<file path="src/rtl/avmm_pipe_bridge.sv">
// Avalon-MM pipeline bridge: command FIFO with a registered master stage,
// a cap on outstanding read beats and a registered read-response path.
module avmm_pipe_bridge #(
  parameter int DATA_W    = 32,
  parameter int ADDR_W    = 28,
  parameter int BURST_W   = 1,
  parameter int CMD_DEPTH = 4,
  parameter int MAX_PEND  = 8
) (
  input  logic                           clk_clk,
  input  logic                           reset_reset,

  input  logic [ADDR_W-1:0]              s_address,
  input  logic                           s_read,
  input  logic                           s_write,
  input  logic [DATA_W-1:0]              s_writedata,
  input  logic [DATA_W/8-1:0]            s_byteenable,
  input  logic [BURST_W-1:0]             s_burstcount,
  input  logic                           s_debugaccess,
  output logic                           s_waitrequest,
  output logic [DATA_W-1:0]              s_readdata,
  output logic                           s_readdatavalid,

  output logic [ADDR_W-1:0]              m_address,
  output logic                           m_read,
  output logic                           m_write,
  output logic [DATA_W-1:0]              m_writedata,
  output logic [DATA_W/8-1:0]            m_byteenable,
  output logic [BURST_W-1:0]             m_burstcount,
  output logic                           m_debugaccess,
  input  logic                           m_waitrequest,
  input  logic [DATA_W-1:0]              m_readdata,
  input  logic                           m_readdatavalid,

  output logic [$clog2(MAX_PEND+1)-1:0]  pend_cnt,
  output logic [$clog2(CMD_DEPTH+1)-1:0] cmd_level,
  output logic                           err_orphan
);

  localparam int BE_W   = DATA_W / 8;
  localparam int PEND_W = $clog2(MAX_PEND + 1);
  localparam int LVL_W  = $clog2(CMD_DEPTH + 1);
  localparam int PTR_W  = LVL_W - 1;
  localparam int SUM_W  = PEND_W + BURST_W + 1;

  typedef struct packed {
    logic [ADDR_W-1:0]  addr;
    logic               rd;
    logic               wr;
    logic [DATA_W-1:0]  wdata;
    logic [BE_W-1:0]    be;
    logic [BURST_W-1:0] bc;
    logic               dbg;
  } cmd_t;

  cmd_t mem_q [CMD_DEPTH];

  logic [LVL_W-1:0]   wr_ptr_q, wr_ptr_d;
  logic [LVL_W-1:0]   rd_ptr_q, rd_ptr_d;
  logic [LVL_W-1:0]   level_q, level_d;
  logic [PEND_W-1:0]  pend_q, pend_d;
  logic               s_waitrequest_q;
  logic [DATA_W-1:0]  s_readdata_q;
  logic               s_readdatavalid_q;
  logic               err_orphan_q;

  logic [ADDR_W-1:0]  m_addr_q;
  logic               m_read_q;
  logic               m_write_q;
  logic [DATA_W-1:0]  m_wdata_q;
  logic [BE_W-1:0]    m_be_q;
  logic [BURST_W-1:0] m_bc_q;
  logic               m_dbg_q;

  logic               push, pop, issue_rd, rsp_ok, orphan;
  cmd_t               push_ent, cand;
  logic [PTR_W-1:0]   cand_idx;
  logic               cand_avail, cand_block, stage_free, fire;
  logic [SUM_W-1:0]   pend_sum, cand_sum;

  assign push     = (s_read | s_write) & ~s_waitrequest_q;
  assign pop      = (m_read_q | m_write_q) & ~m_waitrequest;
  assign issue_rd = m_read_q & ~m_waitrequest;
  assign rsp_ok   = m_readdatavalid & (pend_q != '0);
  assign orphan   = m_readdatavalid & (pend_q == '0);

  // A simultaneous read+write is kept as the write; burstcount 0 becomes 1.
  always_comb begin
    push_ent       = '0;
    push_ent.addr  = s_address;
    push_ent.rd    = s_read & ~s_write;
    push_ent.wr    = s_write;
    push_ent.wdata = s_writedata;
    push_ent.be    = s_byteenable;
    push_ent.bc    = (s_burstcount == '0) ? BURST_W'(1) : s_burstcount;
    push_ent.dbg   = s_debugaccess;
  end

  assign wr_ptr_d = wr_ptr_q + LVL_W'(push);
  assign rd_ptr_d = rd_ptr_q + LVL_W'(pop);
  assign level_q  = wr_ptr_q - rd_ptr_q;
  assign level_d  = wr_ptr_d - rd_ptr_d;

  assign pend_sum = SUM_W'(pend_q)
                  + (issue_rd ? SUM_W'(m_bc_q) : SUM_W'(0))
                  - SUM_W'(rsp_ok);
  assign pend_d   = pend_sum[PEND_W-1:0];

  // The master stage reloads from the entry that will be at the head after
  // this edge; a same-cycle push is never bypassed into the stage.
  assign cand_idx   = rd_ptr_q[PTR_W-1:0] + PTR_W'(pop);
  assign cand       = mem_q[cand_idx];
  assign cand_avail = pop ? (level_q >= LVL_W'(2)) : (level_q != '0);
  assign cand_sum   = SUM_W'(pend_d) + SUM_W'(cand.bc);
  assign cand_block = cand.rd & (cand_sum > SUM_W'(MAX_PEND));
  assign stage_free = ~((m_read_q | m_write_q) & m_waitrequest);
  assign fire       = stage_free & cand_avail & ~cand_block;

  always_ff @(posedge clk_clk) begin
    if (push) begin
      mem_q[wr_ptr_q[PTR_W-1:0]] <= push_ent;
    end
  end

  always_ff @(posedge clk_clk or posedge reset_reset) begin
    if (reset_reset) begin
      wr_ptr_q          <= '0;
      rd_ptr_q          <= '0;
      pend_q            <= '0;
      s_waitrequest_q   <= 1'b1;
      s_readdata_q      <= '0;
      s_readdatavalid_q <= 1'b0;
      err_orphan_q      <= 1'b0;
      m_addr_q          <= '0;
      m_read_q          <= 1'b0;
      m_write_q         <= 1'b0;
      m_wdata_q         <= '0;
      m_be_q            <= '0;
      m_bc_q            <= '0;
      m_dbg_q           <= 1'b0;
    end else begin
      wr_ptr_q          <= wr_ptr_d;
      rd_ptr_q          <= rd_ptr_d;
      pend_q            <= pend_d;
      s_waitrequest_q   <= (level_d == LVL_W'(CMD_DEPTH));
      s_readdata_q      <= m_readdata;
      s_readdatavalid_q <= rsp_ok;
      err_orphan_q      <= err_orphan_q | orphan;
      if (stage_free) begin
        m_read_q  <= fire & cand.rd;
        m_write_q <= fire & cand.wr;
        if (fire) begin
          m_addr_q  <= cand.addr;
          m_wdata_q <= cand.wdata;
          m_be_q    <= cand.be;
          m_bc_q    <= cand.bc;
          m_dbg_q   <= cand.dbg;
        end
      end
    end
  end

  assign s_waitrequest   = s_waitrequest_q;
  assign s_readdata      = s_readdata_q;
  assign s_readdatavalid = s_readdatavalid_q;
  assign m_address       = m_addr_q;
  assign m_read          = m_read_q;
  assign m_write         = m_write_q;
  assign m_writedata     = m_wdata_q;
  assign m_byteenable    = m_be_q;
  assign m_burstcount    = m_bc_q;
  assign m_debugaccess   = m_dbg_q;
  assign pend_cnt        = pend_q;
  assign cmd_level       = level_q;
  assign err_orphan      = err_orphan_q;

endmodule

</file>
<file path="config.mk">
export PLATFORM = ihp-sg13g2
export DESIGN_NAME = avmm_pipe_bridge
export DESIGN_NICKNAME = d
export VERILOG_FILES = /design/src/rtl/avmm_pipe_bridge.sv
export SDC_FILE = /design/constraint.sdc
export NUM_CORES = 1
export LEC_CHECK = 0
export BUFFER_PORTS_ARGS = -buffer_cell sg13g2_buf_2
export CAP_MARGIN = 20
export CORE_AREA = 22 22 277 280
export DETAILED_ROUTE_END_ITERATION = 10
export DIE_AREA = 0 0 299 302
export GPL_ROUTABILITY_DRIVEN = 1
export PLACE_DENSITY_LB_ADDON = 0.08
export SETUP_SLACK_MARGIN = 0.02
export SLEW_MARGIN = 20
export SYNTH_ARGS = -nofsm -noshare
export SYNTH_HDL_FRONTEND = slang
export SYNTH_SLANG_ARGS = --single-unit
</file>
<file path="constraint.sdc">
create_clock -name clk_clk -period 2.2 [get_ports clk_clk]
set_input_delay 0.11 -clock clk_clk [delete_from_list [all_inputs] [get_ports clk_clk]]
set_output_delay 0.11 -clock clk_clk [all_outputs]
set_load 0.02 [all_outputs]
</file>
* After elaboration in Yosys (flattened, before gate mapping) *
Memory sizes are Yosys's and may differ from the RTL's.
Cells that the tools add are included.

storage, ports and cells
  bits in registers = 113
  bits in writable memories = 268
  input bits = 104
  output and inout bits = 110
  logic and storage cells = 54
  memories = 1

operators by class
  add/subtract/negate cells = 8
  magnitude comparators = 2
  equality and inequality tests = 1
  multiplexer cells = 4
  bitwise gates (word level) = 20
  reductions and logical operators = 4

memory list
  memory  words  bits a word  read ports  clocked after Yosys merged registers in  wr ports  line  RTL
  mem_q   4      67           1           0                                        1         56    cmd_t mem_q [CMD_DEPTH];

operator list
  kind                   count
  $and A1 B1 Y1          12
  $add A3 B1 Y3          2
  $sub A3 B3 Y3          2
  $add A4 B1 Y5 const B  1
  $gt A5 B4 Y1 const B   1
  $not A1 Y1             5
  $add A4 B1 Y4          1
  $logic_not A4 Y1       1
  $mux W1                4
  $reduce_bool A4 Y1     1
  $sub A4 B1 Y4          1
  $eq A3 B3 Y1 const B   1
  $ge A3 B2 Y1 const B   1
  $or A1 B1 Y1           3
  $reduce_bool A3 Y1     1
  $add A2 B1 Y2          1
  $reduce_and A2 Y1      1

* Logic depth before layout (Yosys ltp) *
Gate-level depths: netlist of run 1.

  depth after elaboration = 11
  mapped depth = 11
  gate-level depth less buffers = 7

* Worst setup path before layout of run 1 *
Ideal clock, no wire load.

  path type = register to register
  start point = reg m_read_q, in the netlist m_read
  end point = reg m_be_q[3], in the netlist m_byteenable[3]
  setup time = 122 ps
  arrival = 1308 ps
  required time = 2078 ps
  setup slack = 770 ps
  cell stages (with the launch flop) = 11
  path buffers = 4
  clock period less this slack = 1430 ps
  cell sequence = dfrbpq_1 or2_1 buf_2 nand2_2 a221oi_1 o21ai_1 o21ai_1 buf_4 buf_16 buf_16 mux2_1

on the way
  cells in the longest elaborated chain, start to end = 10
  elaborated cells between the ends (all ways) = 18
  classes of those cells = 4 x add/sub; 1 x order compare; 2 x mux; 9 x bitwise; 1 x reduce/logical; 1 x memory

ends and longest elaborated chain
  element                             line  RTL
  start: declaration                  68    logic m_read_q;
  start signal: assignment            150   m_read_q <= fire & cand.rd;
  $and A1 B1 Y1                       83    assign issue_rd = m_read_q & ~m_waitrequest;
  $mux W1                             105   + (issue_rd ? SUM_W'(m_bc_q) : SUM_W'(0))
  $add A4 B1 Y4                       105
  $sub A4 B1 Y4                       106   - SUM_W'(rsp_ok);
  $add A4 B1 Y5                       114   assign cand_sum = SUM_W'(pend_d) + SUM_W'(cand.bc);
  $gt A5 B4 Y1                        115   assign cand_block = cand.rd & (cand_sum > SUM_W'(MAX_PEND));
  $and A1 B1 Y1                       115
  $not A1 Y1                          117   assign fire = stage_free & cand_avail & ~cand_block;
  $and A1 B1 Y1                       117
  $reduce_and A2 Y1 (no source line)  -
  end signal: assignment              155   m_be_q <= cand.be;
  end: declaration                    71    logic [BE_W-1:0] m_be_q;

Parallel ways exist; a longest one is shown, timed or not.
A chain may end at the register's enable or synchronous reset.

* Worst setup path after layout of run 1 *
  start point = reg m_read_q, in the netlist m_read
  end point = reg m_addr_q[19], in the netlist m_address[19]

on the way
  cells in the longest elaborated chain, start to end = 10
  elaborated cells between the ends (all ways) = 18
  classes of those cells = 4 x add/sub; 1 x order compare; 2 x mux; 9 x bitwise; 1 x reduce/logical; 1 x memory

ends and longest elaborated chain
  element                             line  RTL
  $and A1 B1 Y1                       83
  $mux W1                             105
  $add A4 B1 Y4                       105
  $sub A4 B1 Y4                       106
  $add A4 B1 Y5                       114
  $gt A5 B4 Y1                        115
  $and A1 B1 Y1                       115
  $not A1 Y1                          117
  $and A1 B1 Y1                       117
  $reduce_and A2 Y1 (no source line)  -
  end signal: assignment              153   m_addr_q <= cand.addr;
  end: declaration                    67    logic [ADDR_W-1:0] m_addr_q;

Parallel ways exist; a longest one is shown, timed or not.

==> out/qor.txt, run 1 <==
CP max stage delay: 0.43 ns
Max-fanout violation count: 0
Clock latency on the worst-skew pair: 0.33 ns
Rows: 68
DRT iter0 DRCs: 386
Initial cell density of the core: 51.87%
Cells along the critical path: nor2_1 > nor2_1 > buf_1 > buf_1 > mux4_1 > mux2_1
Routed vias/inst: 5.723
Post-CTS setup buffers: 0
CTS Root Cell: buf_8
Post-detailed-routing wire length: 59,060 um
Peak VDD IR: 6.253 mV
Synth Warn #: 1
GRT Total Usage: 8.523%
Fillers: 2,930
Main area contributors after synthesis: dfrbpq_1 55%, mux2_1 31%, mux4_1 7.3%, buf_1 1.3%, buf_2 0.61%
Die height: 302 um
Pint: 25.03 mW
Pre-CTS setup slack: 0.3451 ns
Worst Tran Pin Value: 0.4396 ns
Final Util: 64.22%
Top Metal Used: Metal4
Area leader, netlist: dfrbpq_1
CTS tree: done
Max cap viols: 0
Post-synthesis register bit count: 381
Synthesized area: 0.03399 mm^2
CTS Buf Count: 57
Final Max Slew Viols: 0
Sequential Area: 0.01866 mm^2
Worst Path Arrival: 2.03 ns
Final Setup Violations: 0
Power share of the sequential group: 47.0%
Unrepaired setup endpoints after global routing: false
Via count: 11.14k
Skew final: 0.009352 ns
Routed Antenna Nets: 0
Clk sink count: 381
DP Wirelength: 44,330 um
Clock-pin slew on the worst setup and hold paths: 0.03 ns
Worst path top cell family by delay: buffers and inverters
Pre-antenna DRT Iters: 6
Switch Pwr: 7.871 mW
Register area share after synthesis: 54.92%
R2R Path Start: m_read
Die X: 299 um
Setup CP Type: reg2reg
Max FO, Critical Path: 8
Register-to-register path setup slack: 0.37 ns
Tap Count: 0
Post-synth top area share: 54.92%
Area Overhead vs Synth: 23.81%
Drt drc: 0
Combinational share of power: 36.5%
LEAKAGE: 1815 nW
Largest net degree at the start of global routing: 9
Vias in the first global route: 12.40k
Core ar.: 0.06551 mm^2
Mapped Cells: 1,249
Worst R2R End: m_address[19]
I/O pin total: 214
Area of the multi-input gates: 0.01423 mm^2
Final Non-Filler Cells: 1,947
Overflow after GRT: 0
Crit end category: flop
Metal3 wire length: 25,390 um
Switching power share of the total: 23.92%
Period minus WS final: 1.825 ns
CP max stage cell: buf_1
Setup TNS: 0 ns
Placer Congestion: 0.5344
Critical path buffer and inverter count: 2
H-tree Lvls: 3
Fin worst setup slack: 0.3749 ns
Final net count: 2,052
Wl on Metal2: 33,290 um
Status: completed
Share of layout cells above drive strength 1: 15.10%
Cts repair resizes: 0
Critical Path Source Type: flop
Fin. Hold Viols: 0
Worst R2R Path Depth: 6
Clk pwr share: 16.5%
Max Clk Rate: 547.9 MHz
Power density over cell area: 782.1 mW/mm^2
Initial antenna violation count: 0
Die area: 0.09030 mm^2
Critical Path RT: 2.40 ns
Syn Area/Cell: 27.21 um^2
CTS Buffer Depth: 3
Final Cycle Share: 82.96%
WL/cell: 30.34 um
Port Buf Inserts: 212
Synth cell types: 35
Type of the worst min-delay path: in2async
Relative slew slack: 82.47%
Metal4 wire length: 381 um
Diodes inserted: 0
Placed Instances: 1,790
First-pass GRT wire length: 90,490 um
[worst max-delay path by stage]
stage                     start         endpoint  slack [ns]  cells past startpoint
floorplan                m_read  m_byteenable[3]        0.77                     10
global placement    rd_ptr_q[0]  m_writedata[24]        0.39                      9
detailed placement       m_read    m_address[19]        0.35                      6
CTS                      m_read    m_address[19]        0.34                      6
global route             m_read    m_address[19]        0.20                      6
finish                   m_read    m_address[19]        0.37                      6
[synth_stat cells (all sizes together)]
cell type  count
nand2b         2
or3            1
inv           13
and3           2
and2           3
xor2           6
nor2b          6
xnor2         11
nand4          3
mux2         589
tiehi          1
a21oi         13
o21ai         11
nor3           8
or2            2
a221oi         3
nand3          4
mux4          65
nand3b         1
buf           97
nor2           9
a21o           2
a22oi          1
nor4           6
nand2          9
dfrbpq       381
[registers in the layout, indices dropped and copies added (netlist names)]
register	count
mem_q	268
m_writedata	32
s_readdata	32
m_address	28
m_byteenable	4
pend_cnt	4
rd_ptr_q	3
wr_ptr_q	3
err_orphan	1
m_burstcount	1
m_debugaccess	1
m_read	1
m_write	1
s_readdatavalid	1
s_waitrequest	1
[cells by family after synthesis]
kind of cell | after synthesis | share of synthesized area (%)
simple gates | 56 | 1.543
mux | 654 | 38.73
flops | 381 | 54.92
buf+inv | 110 | 3.182
other cells | 1 | 0.02135
xor+xnor | 17 | 0.7261
compound gates | 30 | 0.8754
[final cells by class]
type                       count  share of cell area (%)
clock buffer                  58                   5.735
inverter                      13                  0.1768
multi-input combinational    757                   33.82
sequential                   381                   44.36
tie                          268                   4.623
timing repair buffer         470                   11.28
[metal layers]
metal | track usage, % | vias to the layer above
Metal1 | - | 6138
Metal4 | 0 | 0
Metal5 | 0 | -
Metal3 | 13.36 | 63
Metal2 | 21.65 | 4942
[power groups by stage]
stage,clock (mW),combinational (mW),sequential [mW]
after floorplan,0,9.71,15.4
after CTS,5.51,12.2,15.5
after global placement,0,11.8,15.5
after global routing,5.74,13.0,15.8
after detailed placement,0,12.0,15.6
final,5.43,12.0,15.5
[placed cells by master, fill, tap and decap left out, drive strengths merged, types with 11 or more instances in the layout]
cell,count
mux4,65
a21oi,13
dlygate4sd3,99
inv,13
tiehi,268
o21ai,11
buf,429
dfrbpq,381
mux2,589
xnor2,11
[per-stage QoR]
step	hold WS (ns)	power, mW	instance area, um^2
floorplan	0.1422	25.11	35930
global placement	0.2008	27.26	38050
detailed placement	0.2011	27.62	38050
CTS	0.0002372	33.20	42060
global route	0.01082	34.54	42080
finish	0.04758	32.91	42080
[timing repair]
item	4_1_cts	5_1_grt
endpoints found under the hold margin	290	4
endpoints found under the setup margin	0	0
hold buffers	98	1
(Power assumes the default switching activity.)
==> run 2: changes to the inputs <==
--- a/config.mk
+++ b/config.mk
@@ -7,9 +7,9 @@
 export LEC_CHECK = 0
 export BUFFER_PORTS_ARGS = -buffer_cell sg13g2_buf_2
 export CAP_MARGIN = 20
-export CORE_AREA = 22 22 277 280
+export CORE_AREA = 22 22 264 267
 export DETAILED_ROUTE_END_ITERATION = 10
-export DIE_AREA = 0 0 299 302
+export DIE_AREA = 0 0 286 289
 export GPL_ROUTABILITY_DRIVEN = 1
 export PLACE_DENSITY_LB_ADDON = 0.08
 export SETUP_SLACK_MARGIN = 0.02
==> constraint.sdc (replaced) <==
create_clock -name clk_clk -period 1.9 [get_ports clk_clk]
set_input_delay 0.095 -clock clk_clk [delete_from_list [all_inputs] [get_ports clk_clk]]
set_output_delay 0.095 -clock clk_clk [all_outputs]
set_load 0.02 [all_outputs]
==> run 2 against run 1 <==
Against the previous run:
- combinational power grew 19%
- sequential share of layout area shrank 0.22 points
- non-clock buffer count grew 4
- critical path type unchanged
- critical path depth grew 1
- die area shrank 8.5%
- first-iteration DRC count shrank 3.1%
- sequential cell count is the same
- clock power grew 15%
==> out/qor.txt, run 2 (synthesis results as in run 1) <==
CTS Buffer Depth: 3
Routed vias/inst: 5.847
Area Overhead vs Synth: 24.44%
Top Metal Used: Metal5
Worst Tran Pin Value: 0.4163 ns
Hold_ws: 0.1214 ns
First-pass GRT wire length: 92,510 um
Fin. Hold Viols: 0
I/O pin total: 214
Overflow after GRT: 0
Worst R2R Path Depth: 7
WL/cell: 31.14 um
Share of layout cells above drive strength 1: 16.97%
H-tree Lvls: 3
LEAKAGE: 1390 nW
Max Clk Rate: 571.8 MHz
Final Setup Violations: 0
Tap Count: 0
Port Buf Inserts: 212
GRT Total Usage: 9.472%
Hold Crit Depth: 3
Metal3 wire length: 25,720 um
Die area: 0.08265 mm^2
Commonest non-fill, non-tap cell in the layout: mux2_1
Setup TNS: 0 ns
Type of the worst min-delay path: in2reg
Pre-antenna DRT Iters: 4
Diodes inserted: 0
Final Max Slew Viols: 0
Critical Path Source Type: flop
Post-CTS setup buffers: 0
Die X: 286 um
Largest net degree at the start of global routing: 9
Drt drc: 0
CTS tree: done
Rows: 64
Worst Path Arrival: 1.95 ns
Relative slew slack: 83.40%
Skew final: 0.01372 ns
Period minus WS final: 1.749 ns
Metal4 wire length: 936 um
Clk sink count: 381
Placer Congestion: 0.5503
Max cap viols: 0
Initial antenna violation count: 0
Routed Antenna Nets: 0
CTS Buf Count: 57
Max-fanout violation count: 0
CTS Root Cell: buf_8
DP Wirelength: 44,860 um
Power density over cell area: 911.0 mW/mm^2
Crit end category: flop
Clock latency on the worst-skew pair: 0.32 ns
Die height: 289 um
Final Cycle Share: 92.05%
Status: completed
Post-detailed-routing wire length: 60,760 um
Max FO, Critical Path: 8
Wl on Metal2: 34,090 um
Setup CP Type: reg2reg
Final net count: 2,056
Critical Path RT: 2.10 ns
Clock-pin slew on the worst setup and hold paths: 0.03 ns
Unrepaired setup endpoints after global routing: false
Core ar.: 0.05853 mm^2
Commonest non-fill, non-tap cells in the layout: 589 x mux2_1, 380 x dfrbpq_1, 268 x tiehi
Via count: 11.41k
Largest register FFs: 268
DRT iter0 DRCs: 374
Vias in the first global route: 12.49k
Peak VDD IR: 12.60 mV
Initial cell density of the core: 58.07%
## run 2: cell types whose count changed in the layout (fill, tap and decap cells not counted), sizes merged
cell	delta
buf	+4
## run 2: power breakdown
group,internal (mW),switching [mW]
Clock,4.04,2.24
Sequential,16.2,1.77
Combinational,8.98,5.29
## run 2: per-layer routing
metal | up-vias | global-route usage, %
Metal1 | 6149 | -
Metal2 | 5156 | 23.96
Metal3 | 101 | 14.56
Metal4 | 2 | 0.3207
Metal5 | - | 0
## run 2: layout make-up
cell class | count | area, um^2
clock buffer | 58 | 2413
tie | 268 | 1945
fill | 2280 | 16230
sequential | 381 | 18670
timing repair buffer | 474 | 4961
inverter | 13 | 74.39
multi-input combinational | 757 | 14230
## run 2: worst paths after layout
path,startpoint,end,slack [ns]
worst max-delay path,m_read,m_writedata[3],0.15
worst min-delay path,s_write,mem_q[2][37],0.12
worst max register to register,m_read,m_writedata[3],0.15
worst min register to register,err_orphan,err_orphan,0.29
max in group asynchronous,reset_reset,s_readdata[23],1.19
min in group asynchronous,reset_reset,m_byteenable[2],0.20
## run 2: per-stage QoR
stage / worst slack, ns / utilization, % / instances / total power, mW / instance area (um^2)
6_report: 0.1510 / 72.26 / 1951 / 38.53 / 42290
3_5_place_dp: 0.1159 / 65.37 / 1794 / 32.26 / 38260
2_1_floorplan: 0.4703 / - / 1516 / 29.08 / 35930
3_3_place_gp: 0.1364 / 65.37 / 1794 / 31.81 / 38260
5_1_grt: 0.04375 / 72.26 / 1951 / 40.30 / 42290
4_1_cts: 0.1285 / 72.26 / 1951 / 38.73 / 42290
## run 2: what timing repair did
item | in CTS | in global routing
hold buffers | 99 | 0
resized for setup | 0 | 2
hold endpoints to repair | 291 | 0
setup endpoints to repair | 0 | 30
## run 2: critical path: stages (launching register included)
cell,delay [ns]
dfrbpq_1,0.22
nor2_1,0.11
nor2_1,0.14
buf_4,0.21
buf_1,0.17
buf_1,0.34
mux4_1,0.32
mux2_1,0.12
